<file path="src/rtl/sram_1rw_port_sched.sv">
// Port scheduler for a single 1RW SRAM macro: zero-fills the array after reset, then shares the
// port between one reader and a 1-entry buffered writer, forwarding reads that hit the buffer.
module sram_1rw_port_sched #(
  parameter int unsigned ADDR_W        = 8,
  parameter int unsigned DATA_W        = 22,
  parameter int unsigned DEPTH         = 256,
  parameter bit          INIT_ON_RESET = 1'b1,
  parameter int unsigned STARVE_LIMIT  = 4
) (
  input  logic              clock,
  input  logic              reset_n,
  output logic              init_done,
  input  logic              rd_valid,
  output logic              rd_ready,
  input  logic [ADDR_W-1:0] rd_addr,
  output logic              rd_resp_valid,
  output logic [DATA_W-1:0] rd_resp_data,
  input  logic              wr_valid,
  output logic              wr_ready,
  input  logic [ADDR_W-1:0] wr_addr,
  input  logic [DATA_W-1:0] wr_data,
  output logic              sram_en,
  output logic              sram_wmode,
  output logic [ADDR_W-1:0] sram_addr,
  output logic              sram_wmask,
  output logic [DATA_W-1:0] sram_wdata,
  input  logic [DATA_W-1:0] sram_rdata
);

  localparam int unsigned         StarveW   = $clog2(STARVE_LIMIT + 1);
  localparam logic [StarveW-1:0]  StarveMax = StarveW'(STARVE_LIMIT);
  localparam logic [ADDR_W-1:0]   LastAddr  = ADDR_W'(DEPTH - 1);

  typedef enum logic [0:0] {StInit, StRun} state_e;

  state_e              state_q;
  logic [ADDR_W-1:0]   init_cnt_q;
  logic                init_done_q;

  logic                buf_valid_q;
  logic [ADDR_W-1:0]   buf_addr_q;
  logic [DATA_W-1:0]   buf_data_q;
  logic [StarveW-1:0]  starve_q;

  logic                resp_valid_q;
  logic                resp_sram_q;
  logic [DATA_W-1:0]   resp_data_q;

  logic run, starved, rd_acc, rd_fwd, drain, wr_acc;

  // Outputs are forced low while reset_n is asserted, even though INIT drives the port.
  always_comb begin
    run        = reset_n && (state_q == StRun);
    starved    = buf_valid_q && (starve_q == StarveMax);
    rd_ready   = run && !starved;
    rd_acc     = rd_valid && rd_ready;
    rd_fwd     = rd_acc && buf_valid_q && (rd_addr == buf_addr_q);
    drain      = run && buf_valid_q && (starved || !rd_acc || rd_fwd);
    wr_ready   = run && (!buf_valid_q || drain);
    wr_acc     = wr_valid && wr_ready;

    sram_en    = 1'b0;
    sram_wmode = 1'b0;
    sram_wmask = 1'b0;
    sram_addr  = '0;
    sram_wdata = '0;
    if (reset_n && (state_q == StInit)) begin
      sram_en    = 1'b1;
      sram_wmode = 1'b1;
      sram_wmask = 1'b1;
      sram_addr  = init_cnt_q;
    end else if (drain) begin
      sram_en    = 1'b1;
      sram_wmode = 1'b1;
      sram_wmask = 1'b1;
      sram_addr  = buf_addr_q;
      sram_wdata = buf_data_q;
    end else if (rd_acc && !rd_fwd) begin
      sram_en    = 1'b1;
      sram_addr  = rd_addr;
    end
  end

  always_ff @(posedge clock or negedge reset_n) begin
    if (!reset_n) begin
      state_q     <= INIT_ON_RESET ? StInit : StRun;
      init_cnt_q  <= '0;
      init_done_q <= !INIT_ON_RESET;
    end else if (state_q == StInit) begin
      init_cnt_q <= init_cnt_q + ADDR_W'(1);
      if (init_cnt_q == LastAddr) begin
        state_q     <= StRun;
        init_done_q <= 1'b1;
      end
    end
  end

  always_ff @(posedge clock or negedge reset_n) begin
    if (!reset_n) begin
      buf_valid_q  <= 1'b0;
      buf_addr_q   <= '0;
      buf_data_q   <= '0;
      starve_q     <= '0;
      resp_valid_q <= 1'b0;
      resp_sram_q  <= 1'b0;
      resp_data_q  <= '0;
    end else begin
      if (wr_acc) begin
        buf_valid_q <= 1'b1;
        buf_addr_q  <= wr_addr;
        buf_data_q  <= wr_data;
      end else if (drain) begin
        buf_valid_q <= 1'b0;
      end

      if (drain) begin
        starve_q <= '0;
      end else if (run && buf_valid_q && (starve_q != StarveMax)) begin
        starve_q <= starve_q + StarveW'(1);
      end

      resp_valid_q <= rd_acc;
      resp_sram_q  <= rd_acc && !rd_fwd;
      // resp_data_q keeps the last delivered value so rd_resp_data holds between responses.
      if (rd_fwd) begin
        resp_data_q <= buf_data_q;
      end else if (resp_valid_q && resp_sram_q) begin
        resp_data_q <= sram_rdata;
      end
    end
  end

  assign init_done     = init_done_q;
  assign rd_resp_valid = resp_valid_q;
  assign rd_resp_data  = (resp_valid_q && resp_sram_q) ? sram_rdata : resp_data_q;

endmodule

</file>
<file path="config.mk">
export PLATFORM = ihp-sg13g2
export DESIGN_NAME = sram_1rw_port_sched
export DESIGN_NICKNAME = d
export VERILOG_FILES = /design/src/rtl/sram_1rw_port_sched.sv
export SDC_FILE = /design/constraint.sdc
export NUM_CORES = 1
export LEC_CHECK = 0
export BUFFER_PORTS_ARGS = -buffer_cell sg13g2_buf_2
export CAP_MARGIN = 25
export CORE_MARGIN = 17
export CORE_UTILIZATION = 51
export DETAILED_ROUTE_END_ITERATION = 8
export PLACE_DENSITY = 0.81
export SYNTH_ARGS = -nofsm -noshare
export SYNTH_HDL_FRONTEND = slang
export SYNTH_SLANG_ARGS = --single-unit
</file>
<file path="constraint.sdc">
create_clock -name clock -period 1.3 [get_ports clock]
set_input_delay 0.13 -clock clock [delete_from_list [all_inputs] [get_ports clock]]
set_output_delay 0.13 -clock clock [all_outputs]
set_load 0.02 [all_outputs]
</file>
Word-level counts from Yosys, hierarchy flattened
Index checks and enable logic that the tools add are counted.

Output and inout bits: 59. Flip-flop bits (word level): 68. Input bits: 64.

Reductions and logical operators: 24. Bitwise operators: 1. Equal/unequal tests: 4. $add $sub $neg: 2. Multiplexer cells: 18.

Operators by type and width (count): $mux 22 (4); $mux 8 (3); $logic_and 1x1->1 (14); $mux 1 (9); $add 8x1->8 const B (1); $eq 8x8->1 (1); $eq 8x8->1 const B (1); $mux 3 (2); $logic_not 1->1 (4); $reduce_bool 2->1 (2); $add 3x1->3 const B (1); $eq 3x3->1 const B (1); $logic_or 1x1->1 (3); $ne 3x3->1 const B (1); $reduce_and 2->1 (1); $not 1->1 (1).

Longest topological paths before layout
Gate-level depths: netlist (run 1).

Depth in word-level cells: 13. Gate-level depth with buffers: 9. Gate-level depth less buffers: 7.

Worst setup path after synthesis (run 1)
No wires, ideal clock.

Path type: register -> register. Start: register state_q. End: register buf_addr_q[0]. Data required time: 1178 ps. Path buffers: 2. Cell stages (with the launch flop): 10. Slack: -68 ps. Setup time: 122 ps. Arrival: 1247 ps. Path through: dfrbpq_1 buf_8 nand2_2 a21oi_1 nand2_1 inv_1 nand2_1 o21ai_1 buf_2 mux2_1.

Cells in the longest elaborated chain, start to end: 10.

RTL lines: start, declared (RTL line 36) `state_e state_q;`; start signal, assigned (RTL line 86) `state_q <= INIT_ON_RESET ? StInit : StRun;`; start signal, assigned (RTL line 92) `state_q <= StRun;`; $logic_and 1x1->1 * (RTL line 53) `run = reset_n && (state_q == StRun);`; $logic_and 1x1->1 * (RTL line 55) `rd_ready = run && !starved;`; via rd_ready (RTL line 14) `output logic rd_ready,`; $logic_and 1x1->1 * (RTL line 56) `rd_acc = rd_valid && rd_ready;`; $logic_not 1->1 / $logic_and 1x1->1 (equally long branches) (RTL line 58, 57); $logic_or 1x1->1 / $logic_and 1x1->1 (equally long branches) (RTL line 58, 57); $logic_or 1x1->1 * (RTL line 58) `drain = run && buf_valid_q && (starved || !rd_acc || rd_fwd);`; $logic_and 1x1->1 * (RTL line 58); $logic_or 1x1->1 * (RTL line 59) `wr_ready = run && (!buf_valid_q || drain);`; $logic_and 1x1->1 * (RTL line 59); $logic_and 1x1->1 * (RTL line 60) `wr_acc = wr_valid && wr_ready;`; end signal, assigned (RTL line 110) `buf_addr_q <= wr_addr;`; end, declared (RTL line 41) `logic [ADDR_W-1:0] buf_addr_q;`.

The timed path passes the listed nets; every way through them passes the cells marked *. A chain may end at the register's enable or synchronous reset.

Final worst setup path (run 1)
Start: register buf_addr_q[5]. End: output port sram_en.

Cells in the longest elaborated chain, start to end: 7.

RTL lines: $eq 8x8->1 * (RTL line 57) `rd_fwd = rd_acc && buf_valid_q && (rd_addr == buf_addr_q);`; $logic_and 1x1->1 * (RTL line 57); $logic_not 1->1 (RTL line 78) `end else if (rd_acc && !rd_fwd) begin`; $logic_and 1x1->1 (RTL line 78); $mux 1 (RTL line 78); $mux 1 * (RTL line 72) `end else if (drain) begin`; $mux 1 * (RTL line 67) `if (reset_n && (state_q == StInit)) begin`; end, declared (RTL line 22) `output logic sram_en,`.

Mark *: on every way between the ends. The rest lies on a longest branch, timed or not.

==> impl_metrics.tcl, run 1 <==
set metrics [dict create \
    cts_sinks 68 \
    max_freq_mhz 593 \
    die_area_um2 20400 \
    port-buffer-count 122 \
    power.density_cell_area_nw_per_um2 511 \
    syn_to_final_growth_pct 52.7 \
    globalRouteTotalUtil_pct 10.5 \
    multi_input_comb_area_um2 2630 \
    final-seq-area_um2 3340 \
    worst_setup_path_start_kind "register" \
    fanout_violations 1 \
    run_status "finished, violations left" \
    tapCellCount 0 \
    design_area_um2 9230 \
    clockPowerShare_pct 33.6 \
    clk_pin_slew_ns 0.03 \
    nets 570 \
    post_route_cells_drive_above_1_share_pct 38.0 \
    min-delay-path-class "input pin to register" \
    top_level_ports 123 \
    postSynthAreaPerCell_um2 21.6 \
    number_of_buffers_created_by_cts 17 \
    sw_frac_of_total_pct 16.3 \
    fin_util_pct 80.4 \
    clk-insertion-delay-late_ns 0.34 \
    final_max_slew_viol_count 0 \
    cell_internal_power_dissipation_mw 3.95 \
    rsz0062_at_grt "true" \
    synth-seq-cells 68 \
    antenna_violations_before_repair 0 \
    route.antenna.remaining_nets 0 \
    drc 0 \
    final_critical_path_setup_slack_ns -0.386 \
    post_synth_inst_count 280 \
    setup.reg_to_reg.worst_slack_ns -0.13 \
    drt-vias-per-instance 5.98 \
    yosys_warnings 1 \
    synth.cell_area_um2 6050 \
    antenna_cells 0 \
    post-route-period-util_pct 130 \
    cp.arrival_ns 1.56 \
    cp_num_buf_inv 3 \
    timing.max_slew.rel_slack_pct 90.2 \
    reg_power_share_pct 60.0 \
    max-cap-violations 0 \
    finalWeightedCongestion 0.580 \
    clock_tree_from_tritoncts "built" \
    synthesis.nets 344 \
    pwr-share-comb_pct 6.3 \
    dp_slack_ns -0.0677 \
    critical_path_peak_fanout 3 \
    grt_start_max_net_pins 17 \
    final-hold-violation-count 0 \
    crit_path_frequent_cell "buf_2" \
    power_spent_charging_and_discharging_nets_mw 0.768 \
    finClkSkew_ns 0.00418 \
    cts.path.max_buffers 2 \
    routed_wire_length_per_instance_um 31.4 \
    initial_core_util_pct 52.7 \
    worst-slew-pin-transition_ns 0.246 \
    leakage_power_figure_nw 247 \
    grt_pass1_wl_um 23500 \
    finalSetupViolations 66 \
    cts_root_buffer "buf_4" \
    violations "fanout limit, setup timing" \
    row_count 28 \
    worstPathCellList "xnor2_1, nand4_1, buf_2, nor3_2, buf_2, nor2_2, or3_1, buf_8" \
    critical_path.top_delay_family "simple AND/OR/NAND/NOR gates" \
    timing_worst_setup_path_type "register to output port" \
    critical_path.max_stage_delay_ns 0.20 \
    placedInstanceArea_um2 7540 \
    first_drt_pass_iteration_count 4 \
    drt_iter0_markers 252 \
    postRouteWirelength_um 16200 \
    chipWidth_um 143 \
    synth_sequential_area_ratio_pct 55.1 \
    synth_cell_types 27 \
    setup.worst_path.end_class "output port" \
    critPathSlowestCell "dfrbpq_2" \
    fill_cells 375 \
    dp_hpwl_um 10700 \
    timing.setup.tns_ns -13.52 \
    worst-endpoint-required_ns 1.17 \
    ctsHtreeMaxLevel 4 \
    vias_in_the_first_global_route 3199 \
    grt_remaining_overflow 0 \
    fin_crit_ns 1.69 \
    irDropWorstVdd_uv 4520 \
    detailroute.via_count 3086 \
    die_h_um 143 \
    coreArea_um2 11500 \
]
==> cell type report <==
class | count | share of cell area [%]
clock inverters | 12 | 0.707
repair buffers | 224 | 30.3
flip-flops and latches | 68 | 36.2
clock buffers | 17 | 4.24
inverters | 1 | 0.0590
multi-input cells | 194 | 28.5
==> cells by family (layout without fill, tap and decap cells) <==
family          Yosys count  in the layout  synth area share, %
simple gates             76             76                 11.4
mux                      74             74                 22.2
flops                    68             68                 55.1
compound gates           28             28                 4.77
buf+inv                  18            254                 2.64
xor+xnor                 16             16                 3.84
==> per-layer routing <==
| metal | routed length, µm | track usage, % |
|---|---|---|
| Metal5 | 11 | 0 |
| Metal4 | 918 | 0.753 |
| Metal3 | 6300 | 15.0 |
| Metal2 | 8990 | 28.0 |
==> registers in the layout, summed over array words and instances, names as in the netlist <==
register	flops
rd_resp_valid	1
buf_addr_q	8
starve_q	3
resp_data_q	22
buf_data_q	22
init_cnt_q	8
buf_valid_q	1
state_q	1
resp_sram_q	1
init_done	1
==> Yosys cell counts, drive strengths merged <==
| master | number | area, µm² |
|---|---|---|
| mux2 | 74 | 1340 |
| a21oi | 4 | 41.7 |
| dfrbpq | 68 | 3330 |
| xnor2 | 13 | 189 |
| nor2b | 2 | 18.1 |
| o21ai | 12 | 109 |
| buf | 17 | 154 |
| and3 | 2 | 25.4 |
| or3 | 2 | 25.4 |
| nand4 | 3 | 32.7 |
| inv | 1 | 5.44 |
| nor3 | 13 | 132 |
| a21o | 4 | 50.8 |
| nand2b | 1 | 9.07 |
| or2 | 1 | 9.07 |
| nand3 | 4 | 36.3 |
| xor2 | 3 | 43.5 |
| nor4 | 2 | 21.8 |
| and2 | 24 | 218 |
| nand2 | 17 | 127 |
| nor2 | 5 | 36.3 |
| a22oi | 8 | 86.8 |
==> power by group through the flow <==
stage / logic [mW] / clock network, mW / registers [mW]
2_1_floorplan: 0.0782 / 0 / 2.86
3_3_place_gp: 0.222 / 0 / 2.86
3_5_place_dp: 0.226 / 0 / 2.86
4_1_cts: 0.284 / 1.58 / 2.83
5_1_grt: 0.322 / 1.71 / 2.83
6_report: 0.299 / 1.59 / 2.83
==> worst register-to-register path, stage delays in order, from the launching register on <==
cell	delay (ns)
dfrbpq_2	0.20
xnor2_1	0.09
nand4_1	0.17
buf_2	0.13
nor3_2	0.15
buf_1	0.11
o21ai_1	0.10
buf_8	0.13
buf_16	0.09
mux2_1	0.14
==> cells in the final DEF (no fill, tap or decap), types with 4 or more instances in the layout <==
cell / netlist / routed
a21o_1: 4 / 4
a22oi_1: 8 / 8
and2_1: 24 / 20
and2_2: 0 / 4
buf_1: 8 / 43
buf_16: 0 / 6
buf_2: 8 / 116
buf_8: 1 / 44
dfrbpq_1: 68 / 63
dfrbpq_2: 0 / 5
dlygate4sd3_1: 0 / 29
inv_1: 1 / 13
mux2_1: 74 / 71
nand2_1: 16 / 14
nand3_1: 4 / 4
nor3_1: 11 / 5
nor3_2: 2 / 8
o21ai_1: 12 / 12
xnor2_1: 13 / 13
==> what timing repair did <==
action                                  in CTS  in global routing
gates cloned                                 0                  0
setup buffers                                8                  7
endpoints found under the setup margin      74                103
pin swaps                                   13                  7
endpoints found under the hold margin       28                  1
resized for setup                           44                 32
hold buffers                                28                  1
==> metrics by stage <==
stage	cells	hold slack [ns]	total power, mW
CTS	510	0.00258	4.70
detailed placement	446	0.279	3.08
global placement	446	0.274	3.08
finish	516	0.0228	4.72
global route	516	0.00422	4.86
floorplan	280	0.227	2.94
==> final timing paths <==
path                       cells after the start        endpoint           from
max                                            8         sram_en  buf_addr_q[5]
min                                            2  buf_data_q[20]    wr_data[20]
max reg2reg                                    9  buf_data_q[20]  buf_addr_q[5]
min reg2reg                                    1       init_done      init_done
max in group asynchronous                      5   buf_data_q[1]        reset_n
min in group asynchronous                      2   init_cnt_q[4]        reset_n
No activity file was read; power rests on OpenSTA's default activity.
==> run 2, diff against run 1 <==
--- a/config.mk
+++ b/config.mk
@@ -11,6 +11,7 @@
 export CORE_UTILIZATION = 51
 export DETAILED_ROUTE_END_ITERATION = 8
 export PLACE_DENSITY = 0.81
+export SETUP_SLACK_MARGIN = 0.5
 export SYNTH_ARGS = -nofsm -noshare
 export SYNTH_HDL_FRONTEND = slang
 export SYNTH_SLANG_ARGS = --single-unit
==> impl_metrics.tcl, run 2 (synthesized netlist as in run 1, its figures left out) <==
set metrics [dict create \
    post-route-period-util_pct 132 \
    critical_path_peak_fanout 8 \
    cp.arrival_ns 1.92 \
    setup.worst_path.end_class "register" \
    postRouteWirelength_um 20700 \
    grt_pass1_wl_um 26600 \
    critPathSlowestCell "dfrbpq_2" \
    leakage_power_figure_nw 213 \
    final-hold-violation-count 0 \
    fanout_violations 1 \
    routed_wire_length_per_instance_um 36.5 \
    syn_to_final_growth_pct 72.9 \
    drt-vias-per-instance 6.51 \
    power.density_cell_area_nw_per_um2 469 \
    port-buffer-count 122 \
    clockPowerShare_pct 34.1 \
    max-cap-violations 0 \
    worstPathCellList "xnor2_1, nand4_1, buf_4, nor3_2, buf_1, buf_1, buf_1, buf_2, o21ai_1, buf_2, buf_8, mux2_1" \
    row_count 28 \
    power_spent_charging_and_discharging_nets_mw 0.863 \
    max_freq_mhz 584 \
    drt_iter0_markers 485 \
    chipWidth_um 143 \
    first_drt_pass_iteration_count 4 \
    min-delay-path-class "input pin to register" \
    busiest_metal_layer_after_global_routing "Metal2" \
    cts.path.max_buffers 2 \
    worst_setup_path_start_kind "register" \
    post_route_cells_drive_above_1_share_pct 49.2 \
    rsz0062_at_grt "true" \
    timing.setup.tns_ns -31.26 \
    die_area_um2 20400 \
    endpoint "buf_data_q[14]" \
    metal2_usage_pct 35.2 \
    fin_crit_ns 1.71 \
    reg_power_share_pct 57.8 \
    grtUsagemetal4_pct 0.182 \
    total_design_power_mw 4.91 \
    clk_pin_slew_ns 0.04 \
    timing.max_slew.rel_slack_pct 90.4 \
    antenna_violations_before_repair 0 \
    finalSetupViolations 89 \
    violations "fanout limit, setup timing" \
    sw_frac_of_total_pct 17.6 \
    number_of_buffers_created_by_cts 17 \
    origin_of_the_critical_flop_to_flop_path "buf_addr_q[3]" \
    worst_r2r_endpoint "buf_data_q[14]" \
    irDropWorstVdd_uv 7220 \
    setup.reg_to_reg.worst_slack_ns -0.41 \
    worst-endpoint-required_ns 1.50 \
    run_status "finished, violations left" \
    grt_start_max_net_pins 17 \
    vias_in_the_first_global_route 3367 \
    finClkSkew_ns 0.00901 \
    most_frequent_standard_cell_in_the_layout_excluding_fill_and_tap_cells "buf_2" \
    worst-slew-pin-transition_ns 0.241 \
    timing.critical_path.depth 12 \
    detailroute.via_count 3692 \
    cts_sinks 68 \
    cp_num_buf_inv 7 \
    finalWeightedCongestion 0.558 \
    die_h_um 143 \
    clk-insertion-delay-late_ns 0.33 \
    final_max_slew_viol_count 0 \
    initial_core_util_pct 52.7 \
    gr-usage-metal3_pct 15.6 \
    clock_tree_from_tritoncts "built" \
    top_level_ports 123 \
    critical_path.max_stage_delay_ns 0.20 \
    globalRouteTotalUtil_pct 12.2 \
    crit_path_frequent_cell "buf_1" \
    timing_worst_setup_path_type "register to register" \
    cts_root_buffer "buf_4" \
    route.antenna.remaining_nets 0 \
    pwr-share-comb_pct 8.1 \
    nets 618 \
    cell_internal_power_dissipation_mw 4.04 \
    cp-startpoint "buf_addr_q[3]" \
    ctsHtreeMaxLevel 4 \
    drc 0 \
    grt_remaining_overflow 0 \
    r2r_cells 12 \
    critical_path.top_delay_family "buffers and inverters" \
    top_regs "buf_data_q: 22 flops, resp_data_q: 22 flops" \
    antenna_cells 0 \
    dp_hpwl_um 10700 \
    final_cell_mix "buf_2 (96), buf_8 (90), buf_1 (68)" \
    coreArea_um2 11500 \
    final_critical_path_setup_slack_ns -0.412 \
    tapCellCount 0 \
]
==> run 2: cell count changes in the layout (fill, tap and decap cells not counted), sizes merged <==
cell,before,now
buf,212,263
==> run 2: how the worst min path moves through the flow <==
| stage | start | to | slack [ns] | cells after the start |
|---|---|---|---|---|
| floorplan | reset_n | buf_addr_q[0] | 0.23 | 0 |
| global placement | init_done | init_done | 0.27 | 1 |
| detailed placement | init_done | init_done | 0.28 | 1 |
| CTS | wr_data[16] | buf_data_q[16] | 0.001 | 2 |
| global route | wr_data[14] | buf_data_q[14] | 0.02 | 2 |
| finish | wr_data[14] | buf_data_q[14] | 0.05 | 2 |
==> run 2: routing by layer <==
| layer | share of wire (%) | vias up | routed length [µm] |
|---|---|---|---|
| Metal1 | - | 1610 | - |
| Metal2 | 54 | 1834 | 11200 |
| Metal3 | 36 | 248 | 7530 |
| Metal4 | 9.6 | 0 | 1980 |
| Metal5 | 0 | - | 0 |
==> run 2: layout make-up <==
class | instances | area (µm²)
timing repair buffer | 272 | 3830
sequential | 68 | 3360
multi-input combinational | 194 | 2770
fill | 252 | 1030
clock buffer | 20 | 414
clock inverter | 12 | 65.3
inverter | 1 | 7.26
==> run 2: timing repair <==
item | in CTS | in global routing
endpoints found under the hold margin | 28 | 1
setup endpoints to repair | 134 | 180
resized for setup | 124 | 34
pin swaps | 23 | 16
hold buffers | 28 | 1
setup buffers | 42 | 25
==> run 2: power by group through the flow <==
| stage | sequential (mW) | combinational, mW | clock, mW |
|---|---|---|---|
| 6_report | 2.84 | 0.398 | 1.67 |
| 2_1_floorplan | 2.86 | 0.0815 | 0 |
| 5_1_grt | 2.84 | 0.418 | 1.78 |
| 3_5_place_dp | 2.86 | 0.231 | 0 |
| 3_3_place_gp | 2.86 | 0.226 | 0 |
| 4_1_cts | 2.83 | 0.339 | 1.62 |
==> run 2: stage by stage <==
stage | hold slack, ns | utilization, % | instance area (µm²) | instances | setup slack [ns]
global placement | 0.274 | 66.3 | 7610 | 439 | -0.0541
detailed placement | 0.279 | 66.3 | 7610 | 439 | -0.0615
finish | 0.0516 | 91.0 | 10500 | 567 | -0.412
floorplan | 0.227 | - | 6310 | 280 | 0.0483
CTS | 0.00111 | 87.0 | 9990 | 541 | -0.329
global route | 0.0218 | 91.0 | 10500 | 567 | -0.471
==> run 3, diff against run 2 <==
--- a/config.mk
+++ b/config.mk
@@ -7,10 +7,11 @@
 export LEC_CHECK = 0
 export BUFFER_PORTS_ARGS = -buffer_cell sg13g2_buf_2
 export CAP_MARGIN = 25
+export CORE_ASPECT_RATIO = 0.5
 export CORE_MARGIN = 17
-export CORE_UTILIZATION = 51
+export CORE_UTILIZATION = 55
 export DETAILED_ROUTE_END_ITERATION = 8
-export PLACE_DENSITY = 0.81
+export PLACE_DENSITY = 0.87
 export SETUP_SLACK_MARGIN = 0.5
 export SYNTH_ARGS = -nofsm -noshare
 export SYNTH_HDL_FRONTEND = slang
==> constraint.sdc (replaced) <==
create_clock -name clock -period 2.05 [get_ports clock]
set_input_delay 0.205 -clock clock [delete_from_list [all_inputs] [get_ports clock]]
set_output_delay 0.205 -clock clock [all_outputs]
set_load 0.02 [all_outputs]
==> impl_metrics.tcl, run 3 (synthesized netlist as in run 1, its figures left out) <==
set metrics [dict create \
    placed_cells 415 \
    wl_metal4_um 386 \
    routed_wire_length_per_instance_um 31.2 \
    cts.path.max_buffers 2 \
    timing_worst_setup_path_type "register to output port" \
    detailroute.via_count 2846 \
    drt_iter0_markers 157 \
    cts-hold-fix-buffers 0 \
    setup.worst_path.end_class "output port" \
    min-delay-path-class "input pin to register" \
    final_critical_path_setup_slack_ns 0.360 \
    cts_root_buffer "buf_8" \
    grt_pass1_wl_um 21300 \
    antenna_cells 0 \
    tapCellCount 0 \
    max-cap-violations 0 \
    cp.arrival_ns 1.48 \
    critical_path_peak_fanout 8 \
    postRouteWirelength_um 14500 \
    fanout_violations 1 \
    rsz0062_at_grt "true" \
    timing.setup.tns_ns 0 \
    critical_path.top_delay_family "simple AND/OR/NAND/NOR gates" \
    leakage_power_figure_nw 219 \
    power.density_cell_area_nw_per_um2 420 \
    route.antenna.remaining_nets 0 \
    worst_setup_path_start_kind "register" \
    dp_slack_ns 0.305 \
    finalWeightedCongestion 0.569 \
    detailroute.wirelength.metal3_um 5580 \
    timing.max_slew.rel_slack_pct 89.3 \
    top_regs "buf_data_q: 22 flops, resp_data_q: 22 flops" \
    critical_path.max_stage_delay_ns 0.20 \
    vias_in_the_first_global_route 2895 \
    post-route-period-util_pct 82.4 \
    first_drt_pass_iteration_count 4 \
    die_area_um2 19700 \
    final.hold.worst_slack_ns 0.107 \
    coreArea_um2 10600 \
    initial_core_util_pct 56.9 \
    dr.max_layer_used "Metal4" \
    grt_start_max_net_pins 17 \
    drt-metal2-wl_um 8560 \
    post_route_cells_drive_above_1_share_pct 40.0 \
    crit_path_frequent_cell "buf_8" \
    clk-insertion-delay-late_ns 0.29 \
    antenna_violations_before_repair 0 \
    row_count 19 \
    nets 519 \
    grt_remaining_overflow 0 \
    drc 0 \
    run_status "finished, violations left" \
    globalRouteTotalUtil_pct 9.46 \
    clk_pin_slew_ns 0.03 \
    number_of_buffers_created_by_cts 17 \
    worst-slew-pin-transition_ns 0.269 \
    cp_num_buf_inv 4 \
    worstPathCellList "xnor2_1, nand4_1, buf_1, or3_1, a21oi_2, buf_8, buf_8, and2_1, buf_2" \
    ctsHtreeMaxLevel 4 \
    syn_to_final_growth_pct 42.0 \
    die_h_um 108 \
    final-hold-violation-count 0 \
    top_level_ports 123 \
    fin_crit_ns 1.69 \
    final_cell_mix "buf_2 (122), mux2_1 (74), dfrbpq_1 (62)" \
    most_frequent_standard_cell_in_the_layout_excluding_fill_and_tap_cells "buf_2" \
    critPathSlowestCell "dfrbpq_2" \
    violations "fanout limit" \
    worst-endpoint-required_ns 1.85 \
    chipWidth_um 182 \
    final_max_slew_viol_count 0 \
    clock_tree_from_tritoncts "built" \
    port-buffer-count 122 \
    max_freq_mhz 592 \
    drt-vias-per-instance 6.12 \
    irDropWorstVdd_uv 6960 \
    cts_sinks 68 \
    finalSetupViolations 0 \
    finClkSkew_ns 0.00553 \
    layout.cells.non_filler 465 \
    dp_hpwl_um 10300 \
]
-- run 3: cell count changes in the layout (fill, tap and decap cells not counted), sizes merged --
cell / before / now
dlygate4sd3: 29 / 0
buf: 263 / 190
-- run 3: worst paths after layout --
| check | from | end | slack, ns | depth (start not counted) |
|---|---|---|---|---|
| min in group asynchronous | reset_n | starve_q[0] | 0.13 | 1 |
| max in group asynchronous | reset_n | buf_data_q[7] | 1.00 | 5 |
| min reg2reg | init_done | init_done | 0.28 | 1 |
| max | buf_addr_q[5] | sram_wdata[20] | 0.36 | 9 |
| max reg2reg | buf_addr_q[5] | buf_addr_q[2] | 0.47 | 11 |
| min | wr_data[8] | buf_data_q[8] | 0.11 | 2 |
-- run 3: where the power goes --
| part | switching, mW | total (mW) | internal, mW |
|---|---|---|---|
| Sequential | 0.00444 | 1.80 | 1.79 |
| Combinational | 0.0752 | 0.148 | 0.0725 |
| Clock | 0.477 | 1.66 | 1.18 |
-- run 3: timing repair --
| action | CTS | global route |
|---|---|---|
| endpoints found under the setup margin | 61 | 78 |
| hold endpoints to repair | 0 | 0 |
| pin swaps | 14 | 7 |
| resized for setup | 42 | 26 |
| setup buffers | 14 | 7 |
-- run 3: routing by layer --
metal | vias to the layer above | track usage, %
Metal5 | - | 0
Metal4 | 0 | 0.295
Metal3 | 75 | 12.9
Metal2 | 1368 | 26.4
Metal1 | 1403 | -
-- run 3: stage by stage --
step / instance area, µm² / power, mW / utilization [%]
after floorplan: 6050 / 1.86 / -
after global placement: 7220 / 1.95 / 68.0
after detailed placement: 7220 / 1.95 / 68.0
after CTS: 8360 / 3.62 / 78.7
after global routing: 8590 / 3.70 / 80.9
final: 8590 / 3.61 / 80.9
-- run 3: area by class of cell --
type,count,area [µm²]
Inverter,1,7.26
Timing Repair Buffer,173,1800
Clock inverter,12,65.3
Multi-Input combinational cell,194,2620
Fill cell,351,2030
Sequential cell,68,3340
Clock buffer,17,749
-- run 3: worst register-to-register path: stages (launching register included) --
cell and delay (ns):
dfrbpq_2 0.20, xnor2_1 0.10, nand4_1 0.17, buf_2 0.13, nor3_2 0.16, buf_2 0.13, buf_2 0.08, o21ai_1 0.08
buf_1 0.08, buf_2 0.08, buf_4 0.11, mux2_1 0.14
